<file path="src/rtl/clock_divider_pkg.sv">
// Shared constants for the programmable clock divider: output-mode encoding
// and the default divisor width and reset divisor.
package clock_divider_pkg;

    localparam int DEF_WIDTH = 8;
    localparam int DEF_DIV   = 3;

    typedef enum logic {
        MODE_PULSE  = 1'b0,
        MODE_SQUARE = 1'b1
    } mode_e;

endpackage

</file>
<file path="src/rtl/clock_divider_if.sv">
// Control and status bundle of the clock divider; the master drives enable,
// mode and divisor loads, the slave (the divider) returns the divided outputs.
interface clock_divider_if #(
    parameter int WIDTH = clock_divider_pkg::DEF_WIDTH
);

    logic             en;
    logic             mode;
    logic             div_load;
    logic [WIDTH-1:0] div_value;
    logic             tick;
    logic             clk_out;
    logic             div_pending;

    modport master (
        output en, mode, div_load, div_value,
        input  tick, clk_out, div_pending
    );

    modport slave (
        input  en, mode, div_load, div_value,
        output tick, clk_out, div_pending
    );

endinterface

</file>
<file path="src/rtl/clock_divider_shadow.sv">
// Divisor shadow register: captures requested divisors (0 clamped to 1) and
// commits them to the active divisor only on a period boundary.
module clock_divider_shadow #(
    parameter int WIDTH       = 8,
    parameter int DEFAULT_DIV = 3
) (
    input  logic             clk,
    input  logic             reset,
    input  logic             commit,
    input  logic             div_load,
    input  logic [WIDTH-1:0] div_value,
    output logic [WIDTH-1:0] div_active,
    output logic             div_pending
);

    localparam logic [WIDTH-1:0] RESET_DIV = WIDTH'(DEFAULT_DIV);

    logic [WIDTH-1:0] shadow;
    logic [WIDTH-1:0] load_value;

    // A divisor of 0 has no meaningful period, so it behaves as divide-by-1.
    assign load_value = (div_value == '0) ? WIDTH'(1) : div_value;

    // NOTE: state registers use non-blocking assignments so every flop samples
    // the pre-edge values, independent of statement order.
    always_ff @(posedge clk) begin
        if (reset) begin
            div_active  <= RESET_DIV;
            shadow      <= RESET_DIV;
            div_pending <= 1'b0;
        end else if (commit) begin
            // A load arriving on the boundary edge bypasses the shadow.
            div_active  <= div_load ? load_value : shadow;
            shadow      <= div_load ? load_value : shadow;
            div_pending <= 1'b0;
        end else if (div_load) begin
            shadow      <= load_value;
            div_pending <= 1'b1;
        end
    end

endmodule

</file>
<file path="src/rtl/clock_divider.sv">
// Programmable clock divider: phase counter over the active divisor, producing
// a one-cycle tick per period and a pulse- or square-shaped divided clock.
module clock_divider
    import clock_divider_pkg::*;
#(
    parameter int WIDTH       = DEF_WIDTH,
    parameter int DEFAULT_DIV = DEF_DIV
) (
    input  logic           clk,
    input  logic           reset,
    clock_divider_if.slave bus
);

    logic [WIDTH-1:0] cnt;
    logic [WIDTH-1:0] cnt_next;
    logic [WIDTH-1:0] div_active;
    logic [WIDTH:0]   half;
    logic             at_end;
    logic             boundary;

    assign at_end   = (cnt == div_active - WIDTH'(1));
    assign boundary = bus.en && at_end;
    assign cnt_next = at_end ? '0 : cnt + WIDTH'(1);

    // High phase length ceil(D/2); the extra bit keeps D+1 from wrapping at D=2^WIDTH-1.
    assign half = ({1'b0, div_active} + (WIDTH+1)'(1)) >> 1;

    clock_divider_shadow #(
        .WIDTH       (WIDTH),
        .DEFAULT_DIV (DEFAULT_DIV)
    ) u_shadow (
        .clk         (clk),
        .reset       (reset),
        .commit      (boundary),
        .div_load    (bus.div_load),
        .div_value   (bus.div_value),
        .div_active  (div_active),
        .div_pending (bus.div_pending)
    );

    always_ff @(posedge clk) begin
        if (reset) begin
            cnt         <= '0;
            bus.tick    <= 1'b0;
            bus.clk_out <= 1'b0;
        end else if (bus.en) begin
            cnt      <= cnt_next;
            bus.tick <= at_end;
            if (mode_e'(bus.mode) == MODE_SQUARE) begin
                bus.clk_out <= ({1'b0, cnt_next} < half);
            end else begin
                bus.clk_out <= at_end;
            end
        end else begin
            // Frozen: phase and divided clock hold, only the strobe drops.
            bus.tick <= 1'b0;
        end
    end

endmodule
</file>
<file path="src/flat_wrapper.sv">
// flat-port wrapper written by rule: the top's interface ports become plain ports
module clock_divider_flat import clock_divider_pkg::*;
#(
    parameter int WIDTH       = DEF_WIDTH,
    parameter int DEFAULT_DIV = DEF_DIV
)
  (clk, reset, bus_en, bus_mode, bus_div_load, bus_div_value, bus_tick, bus_clk_out, bus_div_pending);
  clock_divider_if #(.WIDTH(WIDTH)) bus_i ();
  input  logic clk;
  input  logic reset;
  input wire logic [$bits(bus_i.en)-1:0] bus_en;
  input wire logic [$bits(bus_i.mode)-1:0] bus_mode;
  input wire logic [$bits(bus_i.div_load)-1:0] bus_div_load;
  input wire logic [$bits(bus_i.div_value)-1:0] bus_div_value;
  output wire logic [$bits(bus_i.tick)-1:0] bus_tick;
  output wire logic [$bits(bus_i.clk_out)-1:0] bus_clk_out;
  output wire logic [$bits(bus_i.div_pending)-1:0] bus_div_pending;
  assign bus_i.en = bus_en;
  assign bus_i.mode = bus_mode;
  assign bus_i.div_load = bus_div_load;
  assign bus_i.div_value = bus_div_value;
  assign bus_tick = bus_i.tick;
  assign bus_clk_out = bus_i.clk_out;
  assign bus_div_pending = bus_i.div_pending;
  clock_divider #(.WIDTH(WIDTH), .DEFAULT_DIV(DEFAULT_DIV)) u_core (.clk(clk), .reset(reset), .bus(bus_i));
endmodule
</file>
<file path="config.mk">
export PLATFORM = ihp-sg13g2
export DESIGN_NAME = clock_divider_flat
export DESIGN_NICKNAME = d
export VERILOG_FILES = /design/src/rtl/clock_divider_pkg.sv /design/src/rtl/clock_divider_if.sv /design/src/rtl/clock_divider_shadow.sv /design/src/rtl/clock_divider.sv /design/src/flat_wrapper.sv
export SDC_FILE = /design/constraint.sdc
export NUM_CORES = 1
export LEC_CHECK = 0
export BUFFER_PORTS_ARGS = -buffer_cell sg13g2_buf_2
export CAP_MARGIN = 10
export CORE_ASPECT_RATIO = 0.7
export CORE_MARGIN = 22
export CORE_UTILIZATION = 65
export CTS_CLUSTER_DIAMETER = 200
export DETAILED_ROUTE_END_ITERATION = 10
export MAX_ROUTING_LAYER = Metal4
export PLACE_DENSITY = 0.92
export SKIP_LAST_GASP = 1
export SLEW_MARGIN = 10
export SYNTH_ARGS = -nofsm -noshare
export SYNTH_HDL_FRONTEND = slang
export SYNTH_SLANG_ARGS = --single-unit
</file>
<file path="constraint.sdc">
create_clock -name clk -period 3.04 [get_ports clk]
set_input_delay 0.456 -clock clk [delete_from_list [all_inputs] [get_ports clk]]
set_output_delay 0.456 -clock clk [all_outputs]
set_load 0.005 [all_outputs]
</file>
[Yosys cells after proc, flatten, opt, wreduce, memory -nomap -nowiden]
Index checks and enable logic that the tools add are counted.
Storage, ports and cells
  register bits: 27
  input bits: 13
Operators by class
  magnitude comparators: 1
  equality and inequality tests: 1
  bitwise gates (word level): 1
  multiplexer cells: 4
  reductions and logical operators: 4
  add/subtract/negate cells: 3
Operators with widths (count)
  $mux 8: 3
  $add 8x1->9 const B: 1
  $add 8x1->8 const B: 1
  $eq 8x8->1: 1
  $logic_not 8->1: 1
  $lt 8x8->1: 1
  $sub 8x1->8 const B: 1
  $reduce_or 2->1: 2
  $logic_and 1x1->1: 1
  $mux 1: 1
  $not 1->1: 1

[Logic depth before layout (Yosys ltp)]
Gate-level depths: netlist of the first run.
  depth after elaboration: 5
  depth in mapped cells: 10

[Cells and area by module]
From an unflattened synthesis of the first run, not the netlist that was laid out.
Unflattened totals
  cell total of the unflattened synthesis: 252
  area total of the unflattened synthesis: 3608.6 um^2
Modules (own cells, without submodules)
  clock_divider: instances 1, area an instance 2227.9 um^2, seq. area each 489.9 um^2, cells an instance 184
  clock_divider_shadow: instances 1, area an instance 1380.7 um^2, seq. area each 832.8 um^2, cells an instance 68

[Worst setup path after synthesis of the first run]
Ideal clock, no wire load.
  kind: register to register
  from: register u_core.u_shadow.div_active[1]
  to: register u_core.bus.clk_out (netlist name)
  setup time: 0.128 ns
  data required time: 2.912 ns
  clock period less this slack: 1.454 ns
  path buffers: 1
  cell stages (with the launch flop): 10
  data arrival time: 1.326 ns
  slack: 1.586 ns
  cell sequence: dfrbpq_1 buf_8 nand4_1 nor4_2 nor3_1 nor4_1 o21ai_1 nor4_2 a22oi_1 o21ai_1
Between the ends
  cells in the longest elaborated chain, start to end: 5
Ends and longest elaborated chain
  start: declaration: line clock_divider_shadow.sv:12  | output logic [WIDTH-1:0] div_active,
  start signal: assignment: line clock_divider_shadow.sv:33  | div_active <= div_load ? load_value : shadow;
  $sub 8x1->8: line clock_divider.sv:21  | assign at_end = (cnt == div_active - WIDTH'(1));
  $eq 8x8->1: line clock_divider.sv:21
  $mux 8: line clock_divider.sv:23  | assign cnt_next = at_end ? '0 : cnt + WIDTH'(1);
  $lt 8x8->1: line clock_divider.sv:50  | bus.clk_out <= ({1'b0, cnt_next} < half);
  $mux 1 *: line clock_divider.sv:49  | if (mode_e'(bus.mode) == MODE_SQUARE) begin
Mark *: on every way between the ends. The rest lies on a longest branch, timed or not.
A chain may end at the register's enable or synchronous reset.

[Worst setup path after layout of the first run]
  from: register u_core.u_shadow.div_active[3]
  to: register u_core.bus.clk_out (netlist name)
Between the ends
  cells in the longest elaborated chain, start to end: 5
Ends and longest elaborated chain (line)
  $sub 8x1->8: clock_divider.sv:21
  $eq 8x8->1: clock_divider.sv:21
  $mux 8: clock_divider.sv:23
  $lt 8x8->1: clock_divider.sv:50
  $mux 1 *: clock_divider.sv:49
Marks and branches as above.

==> impl_results.rst, run 1 <==
.. list-table::
   :header-rows: 1

   * - Metric
     - Value
   * - Endpoint kind of the worst setup timing path
     - flip-flop
   * - Clock input transition at the sequential cells of the worst setup and hold paths
     - 50 ps
   * - Startpoint-to-endpoint class of the critical path
     - reg2reg
   * - Deepest clock path buffer count
     - 2
   * - Clock root buffer master
     - sg13g2_buf_4
   * - Multi-input combinational cell area
     - about 2100 µm²
   * - Yosys synthesis warning count
     - 1
   * - Starting density of the core
     - 69.05%
   * - Clock latency reported for the late side of the worst-skew pair
     - 200 ps
   * - TritonCTS clock tree
     - built
   * - Cell type with the highest aggregate area in the netlist
     - sg13g2_dfrbpq_1
   * - Total vias in the final route
     - approximately 2,200
   * - Result of the run
     - finished clean
   * - Post-CTS setup-driven buffer insertion count
     - 0
   * - Fillers
     - roughly 270
   * - Metal4 routed wirelength
     - about 550 µm
   * - Worst reg-to-reg setup slack
     - between 1000 and 1500 ps
   * - Cells on Worst Hold Path
     - 2
   * - Pin count of the biggest net entering global routing
     - 9
   * - Detailed-route DRC error count
     - 0
   * - Data required, critical path
     - just over 3000 ps
   * - Antenna violations before repair
     - 0
   * - Routed length on Metal2
     - 3807 µm
   * - Fmax
     - around 500 MHz
   * - Horizontal die dimension
     - about 140 µm
   * - Post-CTS resize count
     - 0
   * - Least-Margin Pin Slew
     - roughly 390 ps
   * - Metal3 WL
     - approximately 3500 µm
   * - TritonCTS Buffers
     - 5
   * - Data arrival time of the critical path
     - approximately 2100 ps
   * - Worst r2r path cells
     - 10
   * - Tap cell count
     - 0
   * - Most numerous cell types in the synthesized netlist
     - 42 x sg13g2_a21oi_1, 32 x sg13g2_nor2_1, 31 x sg13g2_nand2_1, 27 x sg13g2_dfrbpq_1, 25 x sg13g2_o21ai_1
   * - Die outline area
     - roughly 15,000 µm²
   * - Tcrit/Tclk final
     - approximately two thirds
   * - Sequential cell area
     - about 1300 µm²
   * - GRT Resource Usage Total
     - 11.07%
   * - Number of unique standard cell types used by synthesis
     - 32
   * - Post-detailed-placement half-perimeter wirelength
     - between 6000 and 7000 µm
   * - Worst reg2reg path startpoint
     - u_core.u_shadow.div_active[3]
   * - Setup clock skew after layout
     - between 5 and 6 ps
   * - Pins over their fanout limit
     - 0
   * - Clock net sink count
     - 27
   * - Number of pins with negative max-slew slack in the final report
     - 0
   * - Chip height
     - 107.9 µm
   * - MaxCap Viol Count
     - 0
   * - Area added between synthesis and finish
     - 9.291%
   * - Detailed-route vias per instance
     - 6.422
   * - Number of search-and-repair iterations in the first detailed-routing pass
     - 4
   * - Placement Cell Area
     - ~4000 µm²
   * - Pleak
     - 97.36 nW
   * - Routed WL per cell
     - roughly 23 µm
   * - Number of setup violations in the final report
     - 0
   * - IR Drop Worst-Case VDD
     - ~2.8 mV
   * - Ratio of cells with drive above 1 in the final layout
     - 7.965%
   * - Final antenna-violating net count
     - 0
   * - Kind of start point of the critical path
     - flip-flop
   * - Final total negative setup slack
     - 0 ps
   * - DRC marker count from the first detailed-route iteration
     - approximately 200
   * - Area inside the core boundary
     - about 5500 µm²
   * - Count of buffers from port buffering
     - 15
   * - RSZ-0062 raised after global routing
     - no
   * - Final standard cell area without fillers
     - 4140 µm²
   * - Net total in the final layout
     - 353
   * - R2R Path End
     - u_core.bus.clk_out
   * - Hold Path End
     - u_core.u_shadow.div_pending
   * - Routability congestion estimate from global placement
     - between 0.6 and 0.7
   * - Count of mapped cells out of synthesis
     - between 200 and 300
   * - Mean post-synth cell area
     - 13.11 µm²
   * - Wire length of the first global-routing pass
     - 12,920 µm
   * - Num ports
     - 16
   * - Crit path max fanout
     - 8
   * - Hold path start
     - u_core.u_shadow.div_pending
   * - N_diodes
     - 0
   * - Relative slew slack
     - between 80% and 90%
   * - Most used DFF post-synth
     - sg13g2_dfrbpq_1
   * - Post-synthesis instance area
     - between 3000 and 4000 µm²
   * - Final hold violations
     - 0
   * - Post-synthesis sequential element count
     - 27
   * - Via count of the first global-routing pass
     - 2,167
   * - Time the worst path needs with I/O delays and setup
     - 1992 ps
   * - CTS hold repair buffers
     - 0
   * - Number of standard-cell rows in the floorplan
     - 16
   * - Final Routed Wirelength
     - slightly below 8000 µm
   * - Areal power density over the cells
     - between 200 and 300 nW/µm²
   * - H-tree depth
     - 2
   * - Grt ovf
     - 0
   * - Most area-consuming cells after synthesis
     - sg13g2_dfrbpq_1 35%, sg13g2_a21oi_1 10%, sg13g2_nor2_1 6.1%
   * - Sequential share of the synthesized area
     - between 30% and 40%
   * - Fraction of synthesized cell area taken by the top area cell type
     - approximately a third
   * - Most common cell in the synthesized netlist
     - sg13g2_a21oi_1
   * - Hold/Removal Path Class
     - reg2reg
==> how the worst max path moves through the flow <==
stage	cells after the start	slack, ps	startpoint	end
after global routing	10	910	u_core.u_shadow.div_active[3]	u_core.bus.clk_out
after global placement	10	1240	u_core.u_shadow.div_active[3]	u_core.bus.clk_out
after detailed placement	10	1110	u_core.u_shadow.div_active[3]	u_core.bus.clk_out
after CTS	10	1090	u_core.u_shadow.div_active[3]	u_core.bus.clk_out
final	10	1050	u_core.u_shadow.div_active[3]	u_core.bus.clk_out
after floorplan	9	1590	u_core.u_shadow.div_active[1]	u_core.bus.clk_out
==> layout make-up <==
cell class	count	area share, %
Multi-Input combinational cell	219	51.18
Sequential cell	27	31.95
Timing Repair Buffer	39	7.493
Tie cell	27	4.733
Inverter	21	2.761
Clock buffer	5	1.753
Clock inverter	1	0.1315
==> report_power, final <==
group          internal (mW)  switching (mW)  total, mW
logic                  0.153           0.267      0.420
clock network         0.0620          0.0789      0.141
registers              0.557          0.0463      0.604
total                  0.772           0.392       1.16
==> logic make-up (layout without fill, tap and decap cells) <==
group           Yosys count  in the layout  share of synthesized area [%]
mux                       1              1                         0.4790
xor+xnor                 11             11                          4.215
other cells               1             27                         0.1916
compound gates           87             87                          22.69
buf+inv                  42             66                          8.957
flops                    27             27                          34.92
simple gates            120            120                          28.55
==> critical path, cell delays in order, from the launching register on <==
cell,delay (ps)
sg13g2_dfrbpq_1,200
sg13g2_buf_1,140
sg13g2_or4_1,200
sg13g2_nor4_1,180
sg13g2_a221oi_1,100
sg13g2_nor4_2,380
sg13g2_buf_1,270
sg13g2_nor2_1,100
sg13g2_a221oi_1,160
sg13g2_nor4_1,70
sg13g2_o21ai_1,90
==> metrics by stage <==
step	power (mW)	hold slack (ps)	cells	worst slack, ps	utilization [%]
global route	1.228	320.5	339	909.9	75.46
floorplan	0.9314	273.4	315	1586	-
finish	1.164	296.6	339	1048	75.46
CTS	1.156	297.9	339	1091	75.46
detailed placement	1.016	283.7	333	1109	74.04
global placement	1.001	276.9	333	1237	74.04
==> sequential cells by signal, indices dropped and copies added, names as in the netlist <==
register	cells
u_core.cnt	8
u_core.u_shadow.shadow	8
u_core.u_shadow.div_pending	1
u_core.bus.clk_out	1
u_core.bus.tick	1
u_core.u_shadow.div_active	8
==> layout by cell type (no fill, tap or decap), drive strengths merged <==
cell,synthesis,routed
o21ai,25,25
or4,1,1
a221oi,7,7
a22oi,9,9
mux2,1,1
dfrbpq,27,27
nand2b,5,5
a21oi,43,43
nor3,10,10
and2,4,4
xor2,4,4
nand4,4,4
inv,21,22
nand2,32,32
nand3,10,10
nor2,32,32
and4,3,3
nor2b,2,2
xnor2,7,7
tiehi,1,27
and3,1,1
or2,3,3
buf,21,44
a21o,3,3
nor4,13,13
==> layer usage <==
metal / vias to the layer above / GRT usage, % / share of wire [%]
Metal3: 111 / 12.09 / 44
Metal1: 1102 / - / -
Metal4: 0 / 0.5095 / 7.0
Metal2: 964 / 20.24 / 48
Metal5: - / - / 0
Note: power is estimated with default switching activity, not from simulation.
==> inputs of run 2 (changes only) <==
--- a/config.mk
+++ b/config.mk
@@ -9,11 +9,11 @@
 export CAP_MARGIN = 10
 export CORE_ASPECT_RATIO = 0.7
 export CORE_MARGIN = 22
-export CORE_UTILIZATION = 65
+export CORE_UTILIZATION = 55
 export CTS_CLUSTER_DIAMETER = 200
 export DETAILED_ROUTE_END_ITERATION = 10
 export MAX_ROUTING_LAYER = Metal4
-export PLACE_DENSITY = 0.92
+export PLACE_DENSITY = 0.84
 export SKIP_LAST_GASP = 1
 export SLEW_MARGIN = 10
 export SYNTH_ARGS = -nofsm -noshare
==> constraint.sdc (replaced) <==
create_clock -name clk -period 1.8 [get_ports clk]
set_input_delay 0.27 -clock clk [delete_from_list [all_inputs] [get_ports clk]]
set_output_delay 0.27 -clock clk [all_outputs]
set_load 0.005 [all_outputs]
==> impl_results.rst, run 2 (synthesis results as in run 1) <==
.. list-table::
   :header-rows: 1

   * - Metric
     - Value
   * - Routed WL per cell
     - 22.28 µm (was 23.17 µm)
   * - Net total in the final layout
     - 359 (was 353)
   * - Endpoint kind of the worst setup timing path
     - flip-flop (unchanged)
   * - Number of standard-cell rows in the floorplan
     - 18 (was 16)
   * - Most common library cell in the layout ignoring fill and taps
     - sg13g2_a21oi_1 (unchanged)
   * - Die outline area
     - 16,240 µm² (was 14,590 µm²)
   * - Horizontal die dimension
     - 143.2 µm (was 135.3 µm)
   * - Num ports
     - 16 (unchanged)
   * - Area inside the core boundary
     - 6728 µm² (was 5487 µm²)
   * - Areal power density over the cells
     - 469.9 nW/µm² (was 281.2 nW/µm²)
   * - Final hold violations
     - 0 (unchanged)
   * - Cells on Worst Hold Path
     - 2 (unchanged)
   * - Tcrit/Tclk final
     - 95.33% (was 65.53%)
   * - Deepest clock path buffer count
     - 2 (unchanged)
   * - IR Drop Worst-Case VDD
     - 3.886 mV (was 2.817 mV)
   * - Number of pins with negative max-slew slack in the final report
     - 0 (unchanged)
   * - Grt peak-use layer
     - Metal2 (unchanged)
   * - Final total negative setup slack
     - 0 ps (unchanged)
   * - Kind of start point of the critical path
     - flip-flop (unchanged)
   * - Metal3 routing resource usage after global routing
     - 11.57% (was 12.09%)
   * - MaxCap Viol Count
     - 0 (unchanged)
   * - Fillers
     - 389 (was 274)
   * - Clock root buffer master
     - sg13g2_buf_4 (unchanged)
   * - Total vias in the final route
     - 2,162 (was 2,177)
   * - Final cell utilization of the core
     - 62.35% (was 75.46%)
   * - Detailed-route vias per instance
     - 6.267 (was 6.422)
   * - Antenna violations before repair
     - 0 (unchanged)
   * - Worst r2r path cells
     - 9 (was 10)
   * - RSZ-0062 raised after global routing
     - no (unchanged)
   * - Clock input transition at the sequential cells of the worst setup and hold paths
     - 50 ps (about the same)
   * - Detailed-route DRC error count
     - 0 (unchanged)
   * - Routability congestion estimate from global placement
     - 0.5907 (was 0.6078)
   * - Number of buffer and inverter instances along the worst setup path
     - 2 (unchanged)
   * - Grt ovf
     - 0 (unchanged)
   * - Post-detailed-placement half-perimeter wirelength
     - 6203 µm (was 6169 µm)
   * - Result of the run
     - finished clean (unchanged)
   * - Setup WS post-layout
     - 83.99 ps (was 1048 ps)
   * - Ratio of cells with drive above 1 in the final layout
     - 8.696% (was 7.965%)
   * - CP max-delay cell
     - sg13g2_dfrbpq_1 (was sg13g2_nor4_2)
   * - Worst reg-to-reg setup slack
     - 80 ps (was 1050 ps)
   * - Chip height
     - 113.4 µm (was 107.9 µm)
   * - Count of buffers from port buffering
     - 15 (unchanged)
   * - Leading registers by flop count
     - u_core.cnt: 8 flops, u_core.u_shadow.div_active: 8 flops, u_core.u_shadow.shadow: 8 flops (unchanged)
   * - Min Hold Slack
     - 247.2 ps (was 296.6 ps)
   * - Worst reg2reg path startpoint
     - u_core.u_shadow.div_active[1] (was u_core.u_shadow.div_active[3])
   * - TritonCTS Buffers
     - 5 (unchanged)
   * - Via count of the first global-routing pass
     - 2,144 (was 2,167)
   * - Final Routed Wirelength
     - 7685 µm (was 7853 µm)
   * - Crit path cell chain
     - nor4_2 > a221oi_1 > nor3_1 > nor4_2 > buf_2 > buf_1 > nor2_1 > nand3_1 > a21oi_1 (was buf_1 > or4_1 > nor4_1 > a221oi_1 > nor4_2 > buf_1 > nor2_1 > a221oi_1 > nor4_1 > o21ai_1)
   * - Data required, critical path
     - 1870 ps (was 3110 ps)
   * - Hold/Removal Path Class
     - in2reg (was reg2reg)
   * - Clock latency reported for the late side of the worst-skew pair
     - 200 ps (about the same)
   * - Metal2 track utilization from global routing
     - 16.27% (was 20.24%)
   * - Pins over their fanout limit
     - 0 (unchanged)
   * - Startpoint-to-endpoint class of the critical path
     - reg2reg (unchanged)
   * - GRT Resource Usage Total
     - 9.506% (was 11.07%)
   * - CTS hold repair buffers
     - 0 (unchanged)
   * - Number of search-and-repair iterations in the first detailed-routing pass
     - 4 (unchanged)
   * - Hold Path End
     - u_core.u_shadow.shadow[2] (was u_core.u_shadow.div_pending)
   * - Relative slew slack
     - 85.41% (was 84.59%)
   * - Area added between synthesis and finish
     - 10.73% (was 9.291%)
   * - Clock net sink count
     - 27 (unchanged)
   * - Starting density of the core
     - 56.31% (was 69.05%)
   * - Critical path's top delay family
     - simple AND/OR/NAND/NOR gates (unchanged)
   * - Sequential cell area
     - 1323 µm² (unchanged)
   * - H-tree depth
     - 2 (unchanged)
   * - Most frequent cells in the layout
     - 42 x sg13g2_a21oi_1, 32 x sg13g2_nor2_1, 31 x sg13g2_nand2_1 (unchanged)
   * - R2R Path End
     - u_core.cnt[1] (was u_core.bus.clk_out)
   * - Crit path max fanout
     - 8 (unchanged)
   * - Dominant cell type by count on the critical path
     - sg13g2_nor4_2
   * - Largest incremental delay on the critical path
     - 260 ps (was 380 ps)
   * - Setup clock skew after layout
     - 4.664 ps (was 5.084 ps)
   * - Final antenna-violating net count
     - 0 (unchanged)
   * - TritonCTS clock tree
     - built (unchanged)
   * - Global-route track usage on Metal4
     - 0% (was 0.5095%)
   * - DRC marker count from the first detailed-route iteration
     - 268 (was 204)
   * - Time the worst path needs with I/O delays and setup
     - 1716 ps (was 1992 ps)
   * - Least-Margin Pin Slew
     - 365.7 ps (was 386.3 ps)
   * - Hold path start
     - reset (was u_core.u_shadow.div_pending)
   * - Fmax
     - 582.7 MHz (was 502.0 MHz)
   * - N_diodes
     - 0 (unchanged)
   * - Tap cell count
     - 0 (unchanged)
   * - Final total power
     - 1.971 mW (was 1.164 mW)
   * - Data arrival time of the critical path
     - 1780 ps (was 2070 ps)
   * - Pin count of the biggest net entering global routing
     - 9 (unchanged)
   * - Pleak
     - 168.8 nW (was 97.36 nW)
   * - Number of setup violations in the final report
     - 0 (unchanged)
   * - Multi-input combinational cell area
     - 2119 µm² (unchanged)
   * - Wire length of the first global-routing pass
     - 12,460 µm (was 12,920 µm)
   * - Post-place setup slack
     - 124.7 ps (was 1109 ps)
## run 2: repair_timing
| item | in CTS | in global routing |
|---|---|---|
| gates resized for setup | 0 | 0 |
| setup buffers | 0 | 1 |
| endpoints found under the setup margin | 0 | 1 |
## run 2: worst max path at each step
stage / to / cells past startpoint / from
after CTS: u_core.bus.clk_out / 9 / u_core.u_shadow.div_active[1]
final: u_core.cnt[1] / 9 / u_core.u_shadow.div_active[1]
after detailed placement: u_core.bus.clk_out / 9 / u_core.u_shadow.div_active[1]
after floorplan: u_core.bus.clk_out / 9 / u_core.u_shadow.div_active[1]
after global placement: u_core.bus.clk_out / 8 / u_core.cnt[1]
after global routing: u_core.bus.clk_out / 11 / u_core.cnt[0]
## run 2: metrics by stage
stage	cell area (µm²)	instances
after floorplan	3977	315
after global placement	4108	338
after detailed placement	4108	338
after CTS	4186	344
after global routing	4195	345
final	4195	345
## run 2: per-layer routing
layer | wire length (µm) | vias to the layer above
Metal5 | 0 | -
Metal4 | 510 | 0
Metal3 | 3685 | 95
Metal2 | 3489 | 950
Metal1 | - | 1117
## run 2: final cells by class
class | count | share of cell area [%]
Clock inverter | 1 | 0.1298
Clock buffer | 5 | 1.730
Multi-Input combinational cell | 219 | 50.52
Sequential cell | 27 | 31.53
Inverter | 21 | 2.725
Timing Repair Buffer | 45 | 8.694
Tie cell | 27 | 4.671
## run 2: report_power, final
part / switching [mW] / total, mW / internal [mW]
Clock: 0.126 / 0.231 / 0.105
Combinational: 0.430 / 0.703 / 0.274
Sequential: 0.0949 / 1.04 / 0.942
Total: 0.651 / 1.97 / 1.32
==> inputs of run 3 (changes only) <==
--- a/config.mk
+++ b/config.mk
@@ -9,11 +9,11 @@
 export CAP_MARGIN = 10
 export CORE_ASPECT_RATIO = 0.7
 export CORE_MARGIN = 22
-export CORE_UTILIZATION = 55
+export CORE_UTILIZATION = 61
 export CTS_CLUSTER_DIAMETER = 200
 export DETAILED_ROUTE_END_ITERATION = 10
 export MAX_ROUTING_LAYER = Metal4
-export PLACE_DENSITY = 0.84
+export PLACE_DENSITY = 0.88
 export SKIP_LAST_GASP = 1
 export SLEW_MARGIN = 10
 export SYNTH_ARGS = -nofsm -noshare
==> constraint.sdc (replaced) <==
create_clock -name clk -period 1.95 [get_ports clk]
set_input_delay 0.2925 -clock clk [delete_from_list [all_inputs] [get_ports clk]]
set_output_delay 0.2925 -clock clk [all_outputs]
set_load 0.005 [all_outputs]
==> impl_results.rst, run 3 (synthesis results as in run 1) <==
.. list-table::
   :header-rows: 1

   * - Metric
     - Value
   * - Startpoint-to-endpoint class of the critical path
     - reg2reg (unchanged)
   * - Routability congestion estimate from global placement
     - 0.5956 (was 0.5907)
   * - Kind of start point of the critical path
     - flip-flop (unchanged)
   * - Number of non-filler instances in the completed layout
     - 342 (was 345)
   * - Total vias in the final route
     - 2,136 (was 2,162)
   * - Num ports
     - 16 (unchanged)
   * - Antenna violations before repair
     - 0 (unchanged)
   * - Areal power density over the cells
     - 433.8 nW/µm² (was 469.9 nW/µm²)
   * - Result of the run
     - finished clean (unchanged)
   * - Metal3 WL
     - 3649 µm (was 3685 µm)
   * - Final cell utilization of the core
     - 68.85% (was 62.35%)
   * - Setup clock skew after layout
     - 7.383 ps (was 4.664 ps)
   * - Worst reg-to-reg setup slack
     - 180 ps (was 80 ps)
   * - Hold path start
     - reset (unchanged)
   * - MaxCap Viol Count
     - 0 (unchanged)
   * - Leading registers by flop count
     - u_core.cnt: 8 flops, u_core.u_shadow.div_active: 8 flops, u_core.u_shadow.shadow: 8 flops (unchanged)
   * - CTS hold repair buffers
     - 0 (unchanged)
   * - Crit path max fanout
     - 7 (was 8)
   * - Most common library cell in the layout ignoring fill and taps
     - sg13g2_a21oi_1 (unchanged)
   * - Relative slew slack
     - 87.78% (was 85.41%)
   * - Final hold violations
     - 0 (unchanged)
   * - Detailed-route vias per instance
     - 6.246 (was 6.267)
   * - Starting density of the core
     - 62.67% (was 56.31%)
   * - Deepest clock path buffer count
     - 2 (unchanged)
   * - Via count of the first global-routing pass
     - 2,176 (was 2,144)
   * - Data arrival time of the critical path
     - 1840 ps (was 1780 ps)
   * - Grt ovf
     - 0 (unchanged)
   * - TritonCTS clock tree
     - built (unchanged)
   * - Hold/Removal Path Class
     - in2reg (unchanged)
   * - Final total power
     - 1.806 mW (was 1.971 mW)
   * - Data required, critical path
     - 2010 ps (was 1870 ps)
   * - Pleak
     - 129.3 nW (was 168.8 nW)
   * - Final antenna-violating net count
     - 0 (unchanged)
   * - Ratio of cells with drive above 1 in the final layout
     - 7.895% (was 8.696%)
   * - Endpoint kind of the worst setup timing path
     - flip-flop (unchanged)
   * - Placement Cell Area
     - 4084 µm² (was 4108 µm²)
   * - Clock latency reported for the late side of the worst-skew pair
     - 200 ps (about the same)
   * - Final Routed Wirelength
     - 7416 µm (was 7685 µm)
   * - Post-CTS setup-driven buffer insertion count
     - 0 (unchanged)
   * - Time the worst path needs with I/O delays and setup
     - 1773 ps (was 1716 ps)
   * - N_diodes
     - 0 (unchanged)
   * - Pin count of the biggest net entering global routing
     - 9 (unchanged)
   * - Number of standard-cell rows in the floorplan
     - 17 (was 18)
   * - Number of search-and-repair iterations in the first detailed-routing pass
     - 4 (unchanged)
   * - Final total negative setup slack
     - 0 ps (unchanged)
   * - Fmax
     - 564.0 MHz (was 582.7 MHz)
   * - Net total in the final layout
     - 356 (was 359)
   * - Chip height
     - 109.9 µm (was 113.4 µm)
   * - Clock input transition at the sequential cells of the worst setup and hold paths
     - 50 ps (about the same)
   * - Number of setup violations in the final report
     - 0 (unchanged)
   * - Least-Margin Pin Slew
     - 306.4 ps (was 365.7 ps)
   * - Most frequent cells in the layout
     - 42 x sg13g2_a21oi_1, 32 x sg13g2_nor2_1, 31 x sg13g2_nand2_1 (unchanged)
   * - Metal4 routed wirelength
     - 379 µm (was 510 µm)
   * - GRT Resource Usage Total
     - 9.598% (was 9.506%)
   * - Number of pins with negative max-slew slack in the final report
     - 0 (unchanged)
   * - Area inside the core boundary
     - 6046 µm² (was 6728 µm²)
   * - Cell count after placement
     - 336 (was 338)
   * - Area added between synthesis and finish
     - 9.866% (was 10.73%)
   * - Final standard cell area without fillers
     - 4162 µm² (was 4195 µm²)
   * - Routed length on Metal2
     - 3387 µm (was 3489 µm)
   * - TritonCTS Buffers
     - 5 (unchanged)
   * - Pins over their fanout limit
     - 0 (unchanged)
   * - Post-detailed-placement half-perimeter wirelength
     - 5895 µm (was 6203 µm)
   * - Tap cell count
     - 0 (unchanged)
   * - Wire length of the first global-routing pass
     - 12,260 µm (was 12,460 µm)
   * - Post-CTS resize count
     - 0 (unchanged)
   * - H-tree depth
     - 2 (unchanged)
   * - Hold Path End
     - u_core.u_shadow.shadow[2] (unchanged)
   * - DRC marker count from the first detailed-route iteration
     - 253 (was 268)
   * - Worst r2r path cells
     - 9 (unchanged)
   * - Count of buffers from port buffering
     - 15 (unchanged)
   * - Horizontal die dimension
     - 138.2 µm (was 143.2 µm)
   * - Cells on Worst Hold Path
     - 2 (unchanged)
   * - Clock net sink count
     - 27 (unchanged)
   * - Clock root buffer master
     - sg13g2_buf_4 (unchanged)
   * - Worst reg2reg path startpoint
     - u_core.u_shadow.div_active[2] (was u_core.u_shadow.div_active[1])
   * - R2R Path End
     - u_core.bus.clk_out (was u_core.cnt[1])
   * - Routed WL per cell
     - 21.68 µm (was 22.28 µm)
   * - RSZ-0062 raised after global routing
     - no (unchanged)
   * - Die outline area
     - 15,190 µm² (was 16,240 µm²)
   * - Detailed-route DRC error count
     - 0 (unchanged)
   * - IR Drop Worst-Case VDD
     - 4.385 mV (was 3.886 mV)
   * - Tcrit/Tclk final
     - 90.92% (was 95.33%)
## run 3: changes by cell type in the layout (fill, tap and decap cells not counted), sizes merged
| cell | change |
|---|---|
| buf | -3 |
## run 3: worst max-delay path by stage
stage,start,endpoint,slack [ps]
after floorplan,u_core.u_shadow.div_active[1],u_core.bus.clk_out,500
after global placement,u_core.u_shadow.div_active[2],u_core.bus.clk_out,260
after detailed placement,u_core.u_shadow.div_active[2],u_core.bus.clk_out,280
after CTS,u_core.u_shadow.div_active[2],u_core.bus.clk_out,240
after global routing,u_core.u_shadow.div_active[2],u_core.bus.clk_out,50
final,u_core.u_shadow.div_active[2],u_core.bus.clk_out,180
## run 3: critical path: stages, from the launching register on
cell and delay, ps:
sg13g2_dfrbpq_1 220, sg13g2_buf_1 170, sg13g2_nand4_1 210, sg13g2_nor4_2 280, sg13g2_nor3_1 90, sg13g2_nor4_1 180, sg13g2_o21ai_1 100, sg13g2_nor4_2 170
sg13g2_a22oi_1 110, sg13g2_o21ai_1 120
## run 3: routing by layer
| metal | part of all wire [%] | track usage [%] | vias to the layer above |
|---|---|---|---|
| Metal1 | - | - | 1106 |
| Metal5 | 0 | - | - |
| Metal2 | 46 | 16.36 | 958 |
| Metal3 | 49 | 11.50 | 72 |
| Metal4 | 5.1 | 0.2779 | 0 |
## run 3: area by class of cell
type	instances	area, µm²
clock buffer	5	72.58
fill	327	1883
clock inverter	1	5.443
multi-input combinational	219	2119
timing repair buffer	42	332.0
sequential	27	1323
tie	27	196.0
inverter	21	114.3
## run 3: power breakdown
| group | internal (mW) | switching [mW] |
|---|---|---|
| Clock | 0.0967 | 0.125 |
| Combinational | 0.241 | 0.398 |
| Sequential | 0.869 | 0.0759 |
## run 3: stage by stage
step	setup WS [ps]	hold WS (ps)
final	177.0	241.7
after global routing	50.30	239.6
after CTS	237.6	234.1
after detailed placement	282.3	285.4
after global placement	263.5	281.4
after floorplan	495.7	273.4
